===== src/rtl/serial_subtractor_if.sv =====
// Request/result bundle for the bit-serial subtractor: operands and start in,
// busy/done handshake and the registered result out.
interface serial_subtractor_if #(
    parameter int WIDTH = 8
);
    logic             start;
    logic [WIDTH-1:0] a;
    logic [WIDTH-1:0] b;
    logic             bin;
    logic             busy;
    logic             done;
    logic [WIDTH-1:0] diff;
    logic             bout;
    logic             ovf;

    modport master (
        output start, a, b, bin,
        input  busy, done, diff, bout, ovf
    );

    modport slave (
        input  start, a, b, bin,
        output busy, done, diff, bout, ovf
    );
endinterface


===== src/rtl/serial_subtractor.sv =====
// Bit-serial LSB-first subtractor: diff = a - b - bin over WIDTH clocks using a
// single full-subtractor cell and one borrow flip-flop.
//
// state | meaning
// IDLE  | waiting for start; results from the last completion are held
// RUN   | one bit per clock; finishes on the edge where count == WIDTH-1
module serial_subtractor #(
    parameter int WIDTH = 8
) (
    input  logic                 clk,
    input  logic                 rst_n,
    serial_subtractor_if.slave   sub_if
);
    localparam int CW = $clog2(WIDTH) + 1;
    localparam logic [CW-1:0] LAST_BIT = CW'(WIDTH - 1);

    typedef enum logic {
        S_IDLE,
        S_RUN
    } state_t;

    state_t           state_q, state_d;
    logic [WIDTH-1:0] a_sr_q,  a_sr_d;
    logic [WIDTH-1:0] b_sr_q,  b_sr_d;
    logic [WIDTH-1:0] res_q,   res_d;
    logic             br_q,    br_d;
    logic [CW-1:0]    cnt_q,   cnt_d;
    logic             a_msb_q, a_msb_d;
    logic             b_msb_q, b_msb_d;
    logic [WIDTH-1:0] diff_q,  diff_d;
    logic             bout_q,  bout_d;
    logic             ovf_q,   ovf_d;
    logic             done_q,  done_d;

    logic x_bit, y_bit, d_bit, br_next;

    always_comb begin
        x_bit   = a_sr_q[0];
        y_bit   = b_sr_q[0];
        d_bit   = x_bit ^ y_bit ^ br_q;
        br_next = (~x_bit & y_bit) | (~(x_bit ^ y_bit) & br_q);
    end

    always_comb begin
        state_d = state_q;
        a_sr_d  = a_sr_q;
        b_sr_d  = b_sr_q;
        res_d   = res_q;
        br_d    = br_q;
        cnt_d   = cnt_q;
        a_msb_d = a_msb_q;
        b_msb_d = b_msb_q;
        diff_d  = diff_q;
        bout_d  = bout_q;
        ovf_d   = ovf_q;
        done_d  = 1'b0;

        unique case (state_q)
            S_IDLE: begin
                if (sub_if.start) begin
                    state_d = S_RUN;
                    a_sr_d  = sub_if.a;
                    b_sr_d  = sub_if.b;
                    br_d    = sub_if.bin;
                    res_d   = '0;
                    cnt_d   = '0;
                    a_msb_d = sub_if.a[WIDTH-1];
                    b_msb_d = sub_if.b[WIDTH-1];
                end
            end

            S_RUN: begin
                a_sr_d = a_sr_q >> 1;
                b_sr_d = b_sr_q >> 1;
                res_d  = {d_bit, res_q[WIDTH-1:1]};
                br_d   = br_next;
                cnt_d  = cnt_q + CW'(1);
                if (cnt_q == LAST_BIT) begin
                    // d_bit is the result MSB on this final edge
                    state_d = S_IDLE;
                    diff_d  = {d_bit, res_q[WIDTH-1:1]};
                    bout_d  = br_next;
                    ovf_d   = (a_msb_q ^ b_msb_q) & (d_bit ^ a_msb_q);
                    done_d  = 1'b1;
                end
            end

            default: state_d = S_IDLE;
        endcase
    end

    always_ff @(posedge clk) begin
        if (!rst_n) begin
            state_q <= S_IDLE;
            a_sr_q  <= '0;
            b_sr_q  <= '0;
            res_q   <= '0;
            br_q    <= 1'b0;
            cnt_q   <= '0;
            a_msb_q <= 1'b0;
            b_msb_q <= 1'b0;
            diff_q  <= '0;
            bout_q  <= 1'b0;
            ovf_q   <= 1'b0;
            done_q  <= 1'b0;
        end else begin
            state_q <= state_d;
            a_sr_q  <= a_sr_d;
            b_sr_q  <= b_sr_d;
            res_q   <= res_d;
            br_q    <= br_d;
            cnt_q   <= cnt_d;
            a_msb_q <= a_msb_d;
            b_msb_q <= b_msb_d;
            diff_q  <= diff_d;
            bout_q  <= bout_d;
            ovf_q   <= ovf_d;
            done_q  <= done_d;
        end
    end

    assign sub_if.busy = (state_q == S_RUN);
    assign sub_if.done = done_q;
    assign sub_if.diff = diff_q;
    assign sub_if.bout = bout_q;
    assign sub_if.ovf  = ovf_q;
endmodule

===== src/flat_wrapper.sv =====
// flat-port wrapper written by rule: the top's interface ports become plain ports
module serial_subtractor_flat 
#(
    parameter int WIDTH = 8
)
  (clk, rst_n, sub_if_start, sub_if_a, sub_if_b, sub_if_bin, sub_if_busy, sub_if_done, sub_if_diff, sub_if_bout, sub_if_ovf);
  serial_subtractor_if #(.WIDTH(WIDTH)) sub_if_i ();
  input  logic clk;
  input  logic rst_n;
  input wire logic [$bits(sub_if_i.start)-1:0] sub_if_start;
  input wire logic [$bits(sub_if_i.a)-1:0] sub_if_a;
  input wire logic [$bits(sub_if_i.b)-1:0] sub_if_b;
  input wire logic [$bits(sub_if_i.bin)-1:0] sub_if_bin;
  output wire logic [$bits(sub_if_i.busy)-1:0] sub_if_busy;
  output wire logic [$bits(sub_if_i.done)-1:0] sub_if_done;
  output wire logic [$bits(sub_if_i.diff)-1:0] sub_if_diff;
  output wire logic [$bits(sub_if_i.bout)-1:0] sub_if_bout;
  output wire logic [$bits(sub_if_i.ovf)-1:0] sub_if_ovf;
  assign sub_if_i.start = sub_if_start;
  assign sub_if_i.a = sub_if_a;
  assign sub_if_i.b = sub_if_b;
  assign sub_if_i.bin = sub_if_bin;
  assign sub_if_busy = sub_if_i.busy;
  assign sub_if_done = sub_if_i.done;
  assign sub_if_diff = sub_if_i.diff;
  assign sub_if_bout = sub_if_i.bout;
  assign sub_if_ovf = sub_if_i.ovf;
  serial_subtractor #(.WIDTH(WIDTH)) u_core (.clk(clk), .rst_n(rst_n), .sub_if(sub_if_i));
endmodule

===== config.mk =====
export PLATFORM = ihp-sg13g2
export DESIGN_NAME = serial_subtractor_flat
export DESIGN_NICKNAME = d
export VERILOG_FILES = /design/src/rtl/serial_subtractor_if.sv /design/src/rtl/serial_subtractor.sv /design/src/flat_wrapper.sv
export SDC_FILE = /design/constraint.sdc
export NUM_CORES = 1
export LEC_CHECK = 0
export BUFFER_PORTS_ARGS = -buffer_cell sg13g2_buf_2
export CORE_MARGIN = 35
export CORE_UTILIZATION = 40
export CTS_BUF_LIST = sg13g2_buf_8
export DETAILED_ROUTE_END_ITERATION = 12
export GPL_ROUTABILITY_DRIVEN = 1
export SLEW_MARGIN = 25
export SYNTH_ARGS = -nofsm -noshare
export SYNTH_HDL_FRONTEND = slang
export SYNTH_SLANG_ARGS = --single-unit

===== constraint.sdc =====
create_clock -name clk -period 1.2 [get_ports clk]
set_clock_uncertainty 0.05 [all_clocks]
set_input_delay 0.24 -clock clk [delete_from_list [all_inputs] [get_ports clk]]
set_output_delay 0.24 -clock clk [all_outputs]
set_load 0.005 [all_outputs]

# Word-level counts from Yosys, hierarchy flattened
# Cells that the tools add are included.
# Widths: inputs -> output; s select.
[totals] output_inout_bits=12 wordCells=43 in_bits=20 reg_bits=43
[op_classes] mux=14 addsub=1 n_reduce_logical=3 bitwise_logic=11 n_eq_ne=2
[ops] cell="$pmux 8 s2" n=3
[ops] cell="$mux 8" n=3
[ops] cell="$pmux 4 s2" n=1
[ops] cell="$reduce_and 2->1" n=3
[ops] cell="$add 4x1->4 const B" n=1
[ops] cell="$eq 4x3->1 const B" n=1
[ops] cell="$mux 1" n=4
[ops] cell="$mux 4" n=1
[ops] cell="$pmux 1 s2" n=2
[ops] cell="$xor 1x1->1" n=4
[ops] cell="$and 1x1->1" n=3
[ops] cell="$not 1->1" n=3
[ops] cell="$ne 2x2->1 const B" n=1
[ops] cell="$or 1x1->1" n=1

# Depth between registers and ports, before layout
# Gate-level depths: netlist (run 1).
[logic_depth] word_depth=5 depth_mapped=7 depth_no_buf=4

# Worst setup path before layout (run 1)
# No wires, ideal clock.
[synth_path] path_kind="reg2reg" start="reg u_core.state_q, in the netlist u_core.sub_if.busy" end="reg u_core.diff_q[1], in the netlist u_core.sub_if.diff[1]" path_slack_ns=0.212 stages_incl_launch_ff=8 period_less_slack_ns=0.988 n_path_buf=3 setup_time_ns=0.126 t_required_ns=1.024 t_arrival_ns=0.813 path_cell_list="dfrbpq_1 > buf_8 > nand4_1 > buf_4 > nor2_2 > buf_8 > nand2_2 > a21oi_2"
[synth_between] elab_chain_len=1
[synth_rtl] element="from (decl)" line="serial_subtractor.sv:22" source="state_t state_q, state_d;"
[synth_rtl] element="from (signal assigned)" line="serial_subtractor.sv:107" source="state_q <= state_d;"
[synth_rtl] element="$reduce_and 2->1 (no source line)"
[synth_rtl] element="to (signal assigned)" line="serial_subtractor.sv:115" source="diff_q <= diff_d;"
[synth_rtl] element="to (decl)" line="serial_subtractor.sv:30" source="logic [WIDTH-1:0] diff_q, diff_d;"
# No other way between the ends.
# A chain may end at the register's enable or synchronous reset.

# Worst setup path after layout (run 1)
[layout_path] start="reg u_core.state_q, in the netlist u_core.sub_if.busy" end="out sub_if_busy"
[layout_lines] element="to (decl)" line="flat_wrapper.sv:14" source="output wire logic [$bits(sub_if_i.busy)-1:0] sub_if_busy;"
# No word-level cell between the ends.

==> results.sh, run 1 <==
export IMPL_final_max_slew_viol_count=0
export IMPL_vias=1562
export IMPL_post_dp_hpwl_um=5084
export IMPL_ys_ff_latch=42
export IMPL_fmax_ghz=0.9067
export IMPL_row_count=25
export IMPL_taps=0
export IMPL_die_w_um=167.6
export IMPL_drt_wl_total_um=6505
export IMPL_p_per_area_nw_per_um2=666.6
export IMPL_syn2layout_area_growth_pct=24.65
export IMPL_critPathKind="reg -> out"
export IMPL_ctsRootBufferMaster="buf_8"
export IMPL_post_cts_setup_buffers=0
export IMPL_worstMarginPinSlew_ns=0.2189
export IMPL_cts_buffer_depth=2
export IMPL_crit_arrival_ns=0.81
export IMPL_cp_end_kind="primary output"
export IMPL_gp_congestion=0.4754
export IMPL_fin_util_pct=51.61
export IMPL_clock_sinks=42
export IMPL_ys_dominant_reg_cell="dfrbpq_1"
export IMPL_core_sq_um=9208
export IMPL_status="complete, no violations"
export IMPL_initial_utilization_pct=41.40
export IMPL_clock_latency_ns=0.17
export IMPL_drt_pass1_iter_count=4
export IMPL_finalSetupTns_ns=0
export IMPL_final_cells=317
export IMPL_synth_most_common_cell="dfrbpq_1"
export IMPL_crit_buf_inv=4
export IMPL_pin_count=32
export IMPL_grt_pass1_vias=1656
export IMPL_fin_crit_ns=1.103
export IMPL_setup_viol=0
export IMPL_fillers=555
export IMPL_yosysTopAreaCell="dfrbpq_1"
export IMPL_dieArea_sq_um=28100
export IMPL_postCtsHoldBufs=0
export IMPL_vias_per_cell=4.927
export IMPL_post_route_period_util_pct=91.91
export IMPL_netlist_top_cells_area="dfrbpq_1, mux2_1, o21ai_1"
export IMPL_drt_iter0_drc=47
export IMPL_wl_per_cell_um=20.52
export IMPL_cts_clk_slew_worst_paths_ns=0.03
export IMPL_drv_fanout=0
export IMPL_cp_data_required_time_ns=0.91
export IMPL_place_inst=302
export IMPL_ys_warn_count=1
export IMPL_hold_viol=0
export IMPL_yosysUniqueCellTypes=23
export IMPL_htree_levels=3
export IMPL_worst_path_max_delay_cell="dfrbpq_1"
export IMPL_slew_headroom_pct=91.27
export IMPL_antenna_found_initial=0
export IMPL_multi_input_area_sq_um=1530
export IMPL_critical_path_top_delay_family="buffers and inverters"
export IMPL_final_antenna_net_count=0
export IMPL_rsz0062_at_grt="no"
export IMPL_cts_made_buffers=9
export IMPL_antennaDiodeCount=0
export IMPL_drv_cap=0
export IMPL_drive_gt1_share_pct=20.50
export IMPL_grt_max_degree=9
export IMPL_nets=333
export IMPL_critPathLaunchType="register"
export IMPL_grt_overflow=0
export IMPL_chipHeight_um=167.6
export IMPL_hold_worst_slack_ns=0.1907
export IMPL_critPathMaxFanout=8
export IMPL_io_buffers=31
export IMPL_track_usage_pct=3.221
export IMPL_avgSynthCellArea_sq_um=17.33
export IMPL_cts_tree="done"
export IMPL_vdd_ir_drop_max_uv=6569
export IMPL_worstPathCellList="buf_2, buf_2, buf_2, buf_2"
export IMPL_regArea_sq_um=2058
export IMPL_cp_slowest_stage_delay_ns=0.18
export IMPL_grt_pass1_wl_um=10170
export IMPL_syn_area_sq_um=3812
export IMPL_p_leak_nw=299.2
export IMPL_synth_top_cells_by_count="dfrbpq_1, nor2_1, o21ai_1, nand2b_1, a21oi_1"
export IMPL_yosysSeqAreaShare_pct=53.97
export IMPL_drc=0
export IMPL_netlist_instances=220
export IMPL_synth_top_cell_area_share_pct=53.97
export IMPL_power_mw=3.168
export IMPL_crit_top_cell="buf_2"
export IMPL_min_path_type="in -> reg"
## flip-flops by register name (all words and copies together), names as in the netlist, 4 cells and up
signal,flops
u_core.a_sr_q,8
u_core.res_q,7
u_core.b_sr_q,8
u_core.cnt_q,4
u_core.sub_if.diff,8
## cell type report
class                      count  area share (%)
timing repair buffer          57           11.80
tie                           42           6.415
inverter                      10           1.145
clock buffer                   9           4.467
clock inverter                 6          0.6873
multi-input combinational    151           32.19
sequential                    42           43.30
## cells by family (layout without fill, tap and decap cells)
kind of cell	Yosys count	in the layout	share of synthesized area, %
AOI/OAI and AO/OA	52	52	13.47
xor gates and xnor gates	2	2	0.7615
buffers and inverters	26	82	5.712
DFF	42	42	53.97
muxes	16	16	7.615
other	1	42	0.1904
and+or+nand+nor	81	81	18.28
## cells in the final DEF, fill, tap and decap left out, drive strengths merged, types with 4 or more instances in the layout
master  count
o21ai      26
tiehi      42
a21oi      25
nand2b     21
buf        66
inv        16
nand2      13
nor3       11
dfrbpq     42
nor2b       4
mux2       16
nor2       28
## metrics by stage
step           cell area, sq um  worst slack [ns]
2_1_floorplan              4110            0.2115
3_3_place_gp               4503            0.1700
3_5_place_dp               4503            0.1604
4_1_cts                    4750           0.03892
5_1_grt                    4752           0.02308
6_report                   4752           0.09704
## worst reg2reg max path, stage by stage, from the launching register on
cell	delay, ns
dfrbpq_1	0.23
nand4_1	0.16
buf_1	0.16
buf_1	0.12
o21ai_1	0.12
a21oi_2	0.08
## path summary, 6_finish.rpt
check,start,end,slack (ns),cells past startpoint
worst min-delay path,rst_n,u_core.sub_if.ovf,0.19,3
worst min register to register,u_core.res_q[1],u_core.sub_if.diff[0],0.24,2
worst max-delay path,u_core.sub_if.busy,sub_if_busy,0.1,4
worst max register to register,u_core.cnt_q[1],u_core.sub_if.diff[5],0.16,5
## layer usage
metal	GRT usage [%]	up-vias	routed length, um
Metal5	0	-	0
Metal4	0	0	7
Metal3	4.842	2	2631
Metal2	8.408	645	3866
Metal1	-	915	-
## power breakdown
part	switching [mW]	total (mW)	internal, mW
Clock	0.371	0.937	0.566
Sequential	0.0216	1.98	1.96
Combinational	0.120	0.246	0.126
Total	0.513	3.17	2.65
## repair_timing
action,in CTS,in global routing
setup endpoints to repair,1,1
resized for setup,1,1
pin swaps,0,0
Note: power is estimated with default switching activity, not from simulation.
==> run 2, diff against run 1 <==
Settings changed: BUFFER_PORTS_ARGS -buffer_cell sg13g2_buf_2 to not set, DONT_BUFFER_PORTS set to 1.
==> results.sh, run 2 (synthesis results as in run 1) <==
export IMPL_post_cts_setup_buffers=0
export IMPL_drt_wl_total_um=6464
export IMPL_gp_congestion=0.4808
export IMPL_critPathLaunchType="register"
export IMPL_critPathMaxFanout=6
export IMPL_nets=298
export IMPL_use_metal3_pct=4.879
export IMPL_syn2layout_area_growth_pct=14.85
export IMPL_vias=1493
export IMPL_p_clk_share_pct=30.1
export IMPL_fmax_ghz=0.9568
export IMPL_cp_slowest_stage_delay_ns=0.21
export IMPL_clock_sinks=42
export IMPL_crit_arrival_ns=1.05
export IMPL_cts_tree="done"
export IMPL_grt_busiest_layer="Metal2"
export IMPL_final_cells=282
export IMPL_switchingPower_mw=0.4960
export IMPL_cp_data_required_time_ns=1.20
export IMPL_setup_viol=0
export IMPL_vdd_ir_drop_max_uv=4693
export IMPL_final_cell_mix="dfrbpq_1, tiehi, nor2_1"
export IMPL_grtUsagemetal4_pct=0
export IMPL_multi_input_area_sq_um=1530
export IMPL_p_per_area_nw_per_um2=712.7
export IMPL_row_count=25
export IMPL_taps=0
export IMPL_post_cts_resized=0
export IMPL_cts_buffer_depth=2
export IMPL_io_buffers=0
export IMPL_drv_fanout=0
export IMPL_crit_top_cell="buf_1"
export IMPL_final_antenna_net_count=0
export IMPL_clock_latency_ns=0.17
export IMPL_finalSetupTns_ns=0
export IMPL_worstMarginPinSlew_ns=0.2229
export IMPL_cp_end_kind="register"
export IMPL_vias_per_cell=5.294
export IMPL_pin_count=32
export IMPL_place_inst=267
export IMPL_post_route_period_util_pct=87.09
export IMPL_track_usage_pct=3.228
export IMPL_core_sq_um=9208
export IMPL_metal2_usage_pct=8.393
export IMPL_min_path_type="in -> reg"
export IMPL_power_frac_seq_pct=63.5
export IMPL_postCtsHoldBufs=0
export IMPL_cts_made_buffers=9
export IMPL_grt_pass1_wl_um=9892
export IMPL_grt_max_degree=29
export IMPL_worst_path_max_delay_cell="dfrbpq_1"
export IMPL_htree_levels=3
export IMPL_drc=0
export IMPL_drive_gt1_share_pct=9.929
export IMPL_chipHeight_um=167.6
export IMPL_drt_iter0_drc=72
export IMPL_antenna_found_initial=0
export IMPL_p_leak_nw=316.7
export IMPL_cts_clk_slew_worst_paths_ns=0.03
export IMPL_slew_headroom_pct=91.11
export IMPL_fin_crit_ns=1.045
export IMPL_critical_path_top_delay_family="buffers and inverters"
export IMPL_rsz0062_at_grt="no"
export IMPL_hold_viol=0
export IMPL_worstPathCellList="nand4_1, buf_1, buf_1, o21ai_1, a21oi_2"
export IMPL_antennaDiodeCount=0
export IMPL_wl_per_cell_um=22.92
export IMPL_regArea_sq_um=2058
export IMPL_critPathKind="reg -> reg"
export IMPL_crit_buf_inv=2
export IMPL_post_dp_hpwl_um=4878
export IMPL_drv_cap=0
export IMPL_ctsRootBufferMaster="buf_8"
export IMPL_swShare_pct=15.90
export IMPL_status="complete, no violations"
export IMPL_dieArea_sq_um=28100
export IMPL_grt_overflow=0
export IMPL_grt_pass1_vias=1509
export IMPL_combPwrFrac_pct=6.3
export IMPL_final_max_slew_viol_count=0
export IMPL_intPower_mw=2.624
export IMPL_fillers=563
export IMPL_drt_pass1_iter_count=4
export IMPL_die_w_um=167.6
export IMPL_initial_utilization_pct=41.40
==> run 2: cell types whose count changed in the layout (fill, tap and decap cells not counted), sizes merged <==
cell,before,now
buf,66,31
==> run 2: final cells by class <==
type                            count  share of cell area [%]
Clock buffer                        9                   4.849
Clock inverter                      6                  0.7460
Inverter                           10                   1.243
Multi-Input combinational cell    151                   34.94
Sequential cell                    42                   47.00
Tie cell                           42                   6.962
Timing Repair Buffer               22                   4.269
==> run 2: stage by stage <==
step	cell area, sq um	util, %	hold slack (ns)	power, mW	worst slack (ns)
final	4378	47.55	0.1087	3.120	0.1549
after global routing	4378	47.55	0.09522	3.229	0.06430
after CTS	4378	47.55	0.09579	3.150	0.1574
after detailed placement	4133	44.89	0.2447	2.196	0.1735
after global placement	4133	44.89	0.2449	2.193	0.1849
after floorplan	4110	-	0.2249	2.167	0.2115
==> run 2: final timing paths <==
kind         slack (ns)        startpoint  cells after the start                    end
max                0.15   u_core.cnt_q[2]                      5  u_core.sub_if.diff[6]
min                0.11             rst_n                      2      u_core.sub_if.ovf
max reg2reg        0.15   u_core.cnt_q[2]                      5  u_core.sub_if.diff[6]
min reg2reg        0.25  u_core.a_sr_q[7]                      2       u_core.a_sr_q[7]
==> run 2: layer usage <==
metal	part of all wire (%)	wire length [um]
Metal5	0	0
Metal4	1.9	120
Metal3	42	2731
Metal2	56	3612
==> run 2: power groups by stage <==
stage	combinational, mW	clock, mW	sequential (mW)
after global placement	0.195	0	2.00
after CTS	0.198	0.970	1.98
after global routing	0.223	1.02	1.99
after detailed placement	0.196	0	2.00
after floorplan	0.171	0	2.00
final	0.198	0.940	1.98
==> run 3, diff against run 2 <==
Settings changed: CORE_MARGIN 35 to 24.
==> results.sh, run 3 (synthesis results as in run 1) <==
export IMPL_status="complete, no violations"
export IMPL_min_from="rst_n"
export IMPL_reg2reg_slack_ns=0.14
export IMPL_io_buffers=0
export IMPL_drv_fanout=0
export IMPL_grt_pass1_wl_um=9806
export IMPL_grt_max_degree=29
export IMPL_use_metal3_pct=6.607
export IMPL_syn2layout_area_growth_pct=14.33
export IMPL_cts_tree="done"
export IMPL_grt_overflow=0
export IMPL_nets=296
export IMPL_worstMarginPinSlew_ns=0.2036
export IMPL_drv_cap=0
export IMPL_fillers=550
export IMPL_cp_data_required_time_ns=1.20
export IMPL_r2r_start="u_core.sub_if.busy"
export IMPL_critPathLaunchType="register"
export IMPL_taps=0
export IMPL_critPathMaxFanout=8
export IMPL_gp_congestion=0.4767
export IMPL_drt_iter0_drc=35
export IMPL_p_leak_nw=319.5
export IMPL_reg2reg_depth=6
export IMPL_final_max_slew_viol_count=0
export IMPL_worstHoldEndpoint="u_core.sub_if.ovf"
export IMPL_grt_pass1_vias=1553
export IMPL_drc=0
export IMPL_ctsRootBufferMaster="buf_8"
export IMPL_drt_pass1_iter_count=4
export IMPL_cts_clk_slew_worst_paths_ns=0.03
export IMPL_grt_busiest_layer="Metal2"
export IMPL_vias_per_cell=5.293
export IMPL_final_cell_mix="dfrbpq_1, tiehi, nor2_1"
export IMPL_finalSetupTns_ns=0
export IMPL_post_dp_hpwl_um=4709
export IMPL_final_antenna_net_count=0
export IMPL_setup_viol=0
export IMPL_die_w_um=145.6
export IMPL_post_cts_resized=0
export IMPL_track_usage_pct=4.215
export IMPL_fin_crit_ns=1.057
export IMPL_fin_util_pct=47.33
export IMPL_cp_end_kind="register"
export IMPL_critPathKind="reg -> reg"
export IMPL_postCtsHoldBufs=0
export IMPL_cts_buffer_depth=2
export IMPL_vias=1482
export IMPL_core_sq_um=9208
export IMPL_htree_levels=3
export IMPL_antennaDiodeCount=0
export IMPL_min_path_type="in -> reg"
export IMPL_wl_per_cell_um=22.04
export IMPL_post_cts_setup_buffers=0
export IMPL_hold_viol=0
export IMPL_dieArea_sq_um=21210
export IMPL_vdd_ir_drop_max_uv=5041
export IMPL_hold_worst_slack_ns=0.1147
export IMPL_slew_headroom_pct=91.88
export IMPL_drive_gt1_share_pct=10.00
export IMPL_clock_latency_ns=0.17
export IMPL_post_route_period_util_pct=88.05
export IMPL_rr_endpoint="u_core.b_sr_q[3]"
export IMPL_pin_count=32
export IMPL_crit_arrival_ns=1.06
export IMPL_metal2_usage_pct=10.72
export IMPL_clock_sinks=42
export IMPL_chipHeight_um=145.6
export IMPL_fmax_ghz=0.9464
export IMPL_row_count=25
export IMPL_grtUsagemetal4_pct=0
export IMPL_initial_utilization_pct=41.40
export IMPL_rsz0062_at_grt="no"
export IMPL_p_per_area_nw_per_um2=713.8
export IMPL_drt_wl_total_um=6170
export IMPL_worstHoldPathCells=2
export IMPL_cts_made_buffers=9
export IMPL_antenna_found_initial=0
-- run 3: cell count changes in the layout (fill, tap and decap cells not counted) --
cell | previous run | this run
buf_1 | 18 | 16
buf_2 | 2 | 3
buf_4 | 1 | 0
-- run 3: power breakdown --
group,internal [mW],switching (mW),total [mW]
Sequential,1.96,0.0239,1.99
Combinational,0.0940,0.0961,0.190
Clock,0.566,0.368,0.934
Total,2.62,0.488,3.11
-- run 3: worst max-delay path by stage --
| stage | slack (ns) | cells after the start | startpoint | end |
|---|---|---|---|---|
| 2_1_floorplan | 0.21 | 7 | u_core.sub_if.busy | u_core.sub_if.diff[1] |
| 3_3_place_gp | 0.18 | 6 | u_core.sub_if.busy | u_core.a_sr_q[1] |
| 3_5_place_dp | 0.15 | 6 | u_core.sub_if.busy | u_core.b_sr_q[2] |
| 4_1_cts | 0.15 | 5 | u_core.cnt_q[0] | u_core.sub_if.bout |
| 5_1_grt | 0.02 | 6 | u_core.sub_if.busy | u_core.b_sr_q[3] |
| 6_report | 0.14 | 6 | u_core.sub_if.busy | u_core.b_sr_q[3] |
-- run 3: critical path, stage by stage, from the launching register on --
cell and delay, ns:
dfrbpq_1 0.22, buf_2 0.14, buf_1 0.15, buf_1 0.19, nand2b_1 0.09, o21ai_1 0.05, nor2_1 0.04
-- run 3: final cells by class --
| class | instances | area (sq um) | share of cell area, % |
|---|---|---|---|
| Clock buffer | 9 | 212.3 | 4.871 |
| Sequential cell | 42 | 2058 | 47.21 |
| Tie cell | 42 | 304.8 | 6.994 |
| Inverter | 10 | 54.43 | 1.249 |
| Timing Repair Buffer | 20 | 166.9 | 3.830 |
| Multi-Input combinational cell | 151 | 1530 | 35.10 |
| Clock inverter | 6 | 32.66 | 0.7494 |
-- run 3: through the flow --
stage	cell area [sq um]	total power, mW	std cells	setup WS (ns)
6_report	4358	3.111	280	0.1434
5_1_grt	4358	3.226	280	0.01804
4_1_cts	4358	3.138	280	0.1451
3_5_place_dp	4113	2.192	265	0.1539
3_3_place_gp	4113	2.189	265	0.1822
2_1_floorplan	4110	2.167	261	0.2115
-- run 3: routing by layer --
layer	vias to the layer above	wire length (um)
Metal5	-	0
Metal4	0	43
Metal3	8	2638
Metal2	636	3488
Metal1	838	-
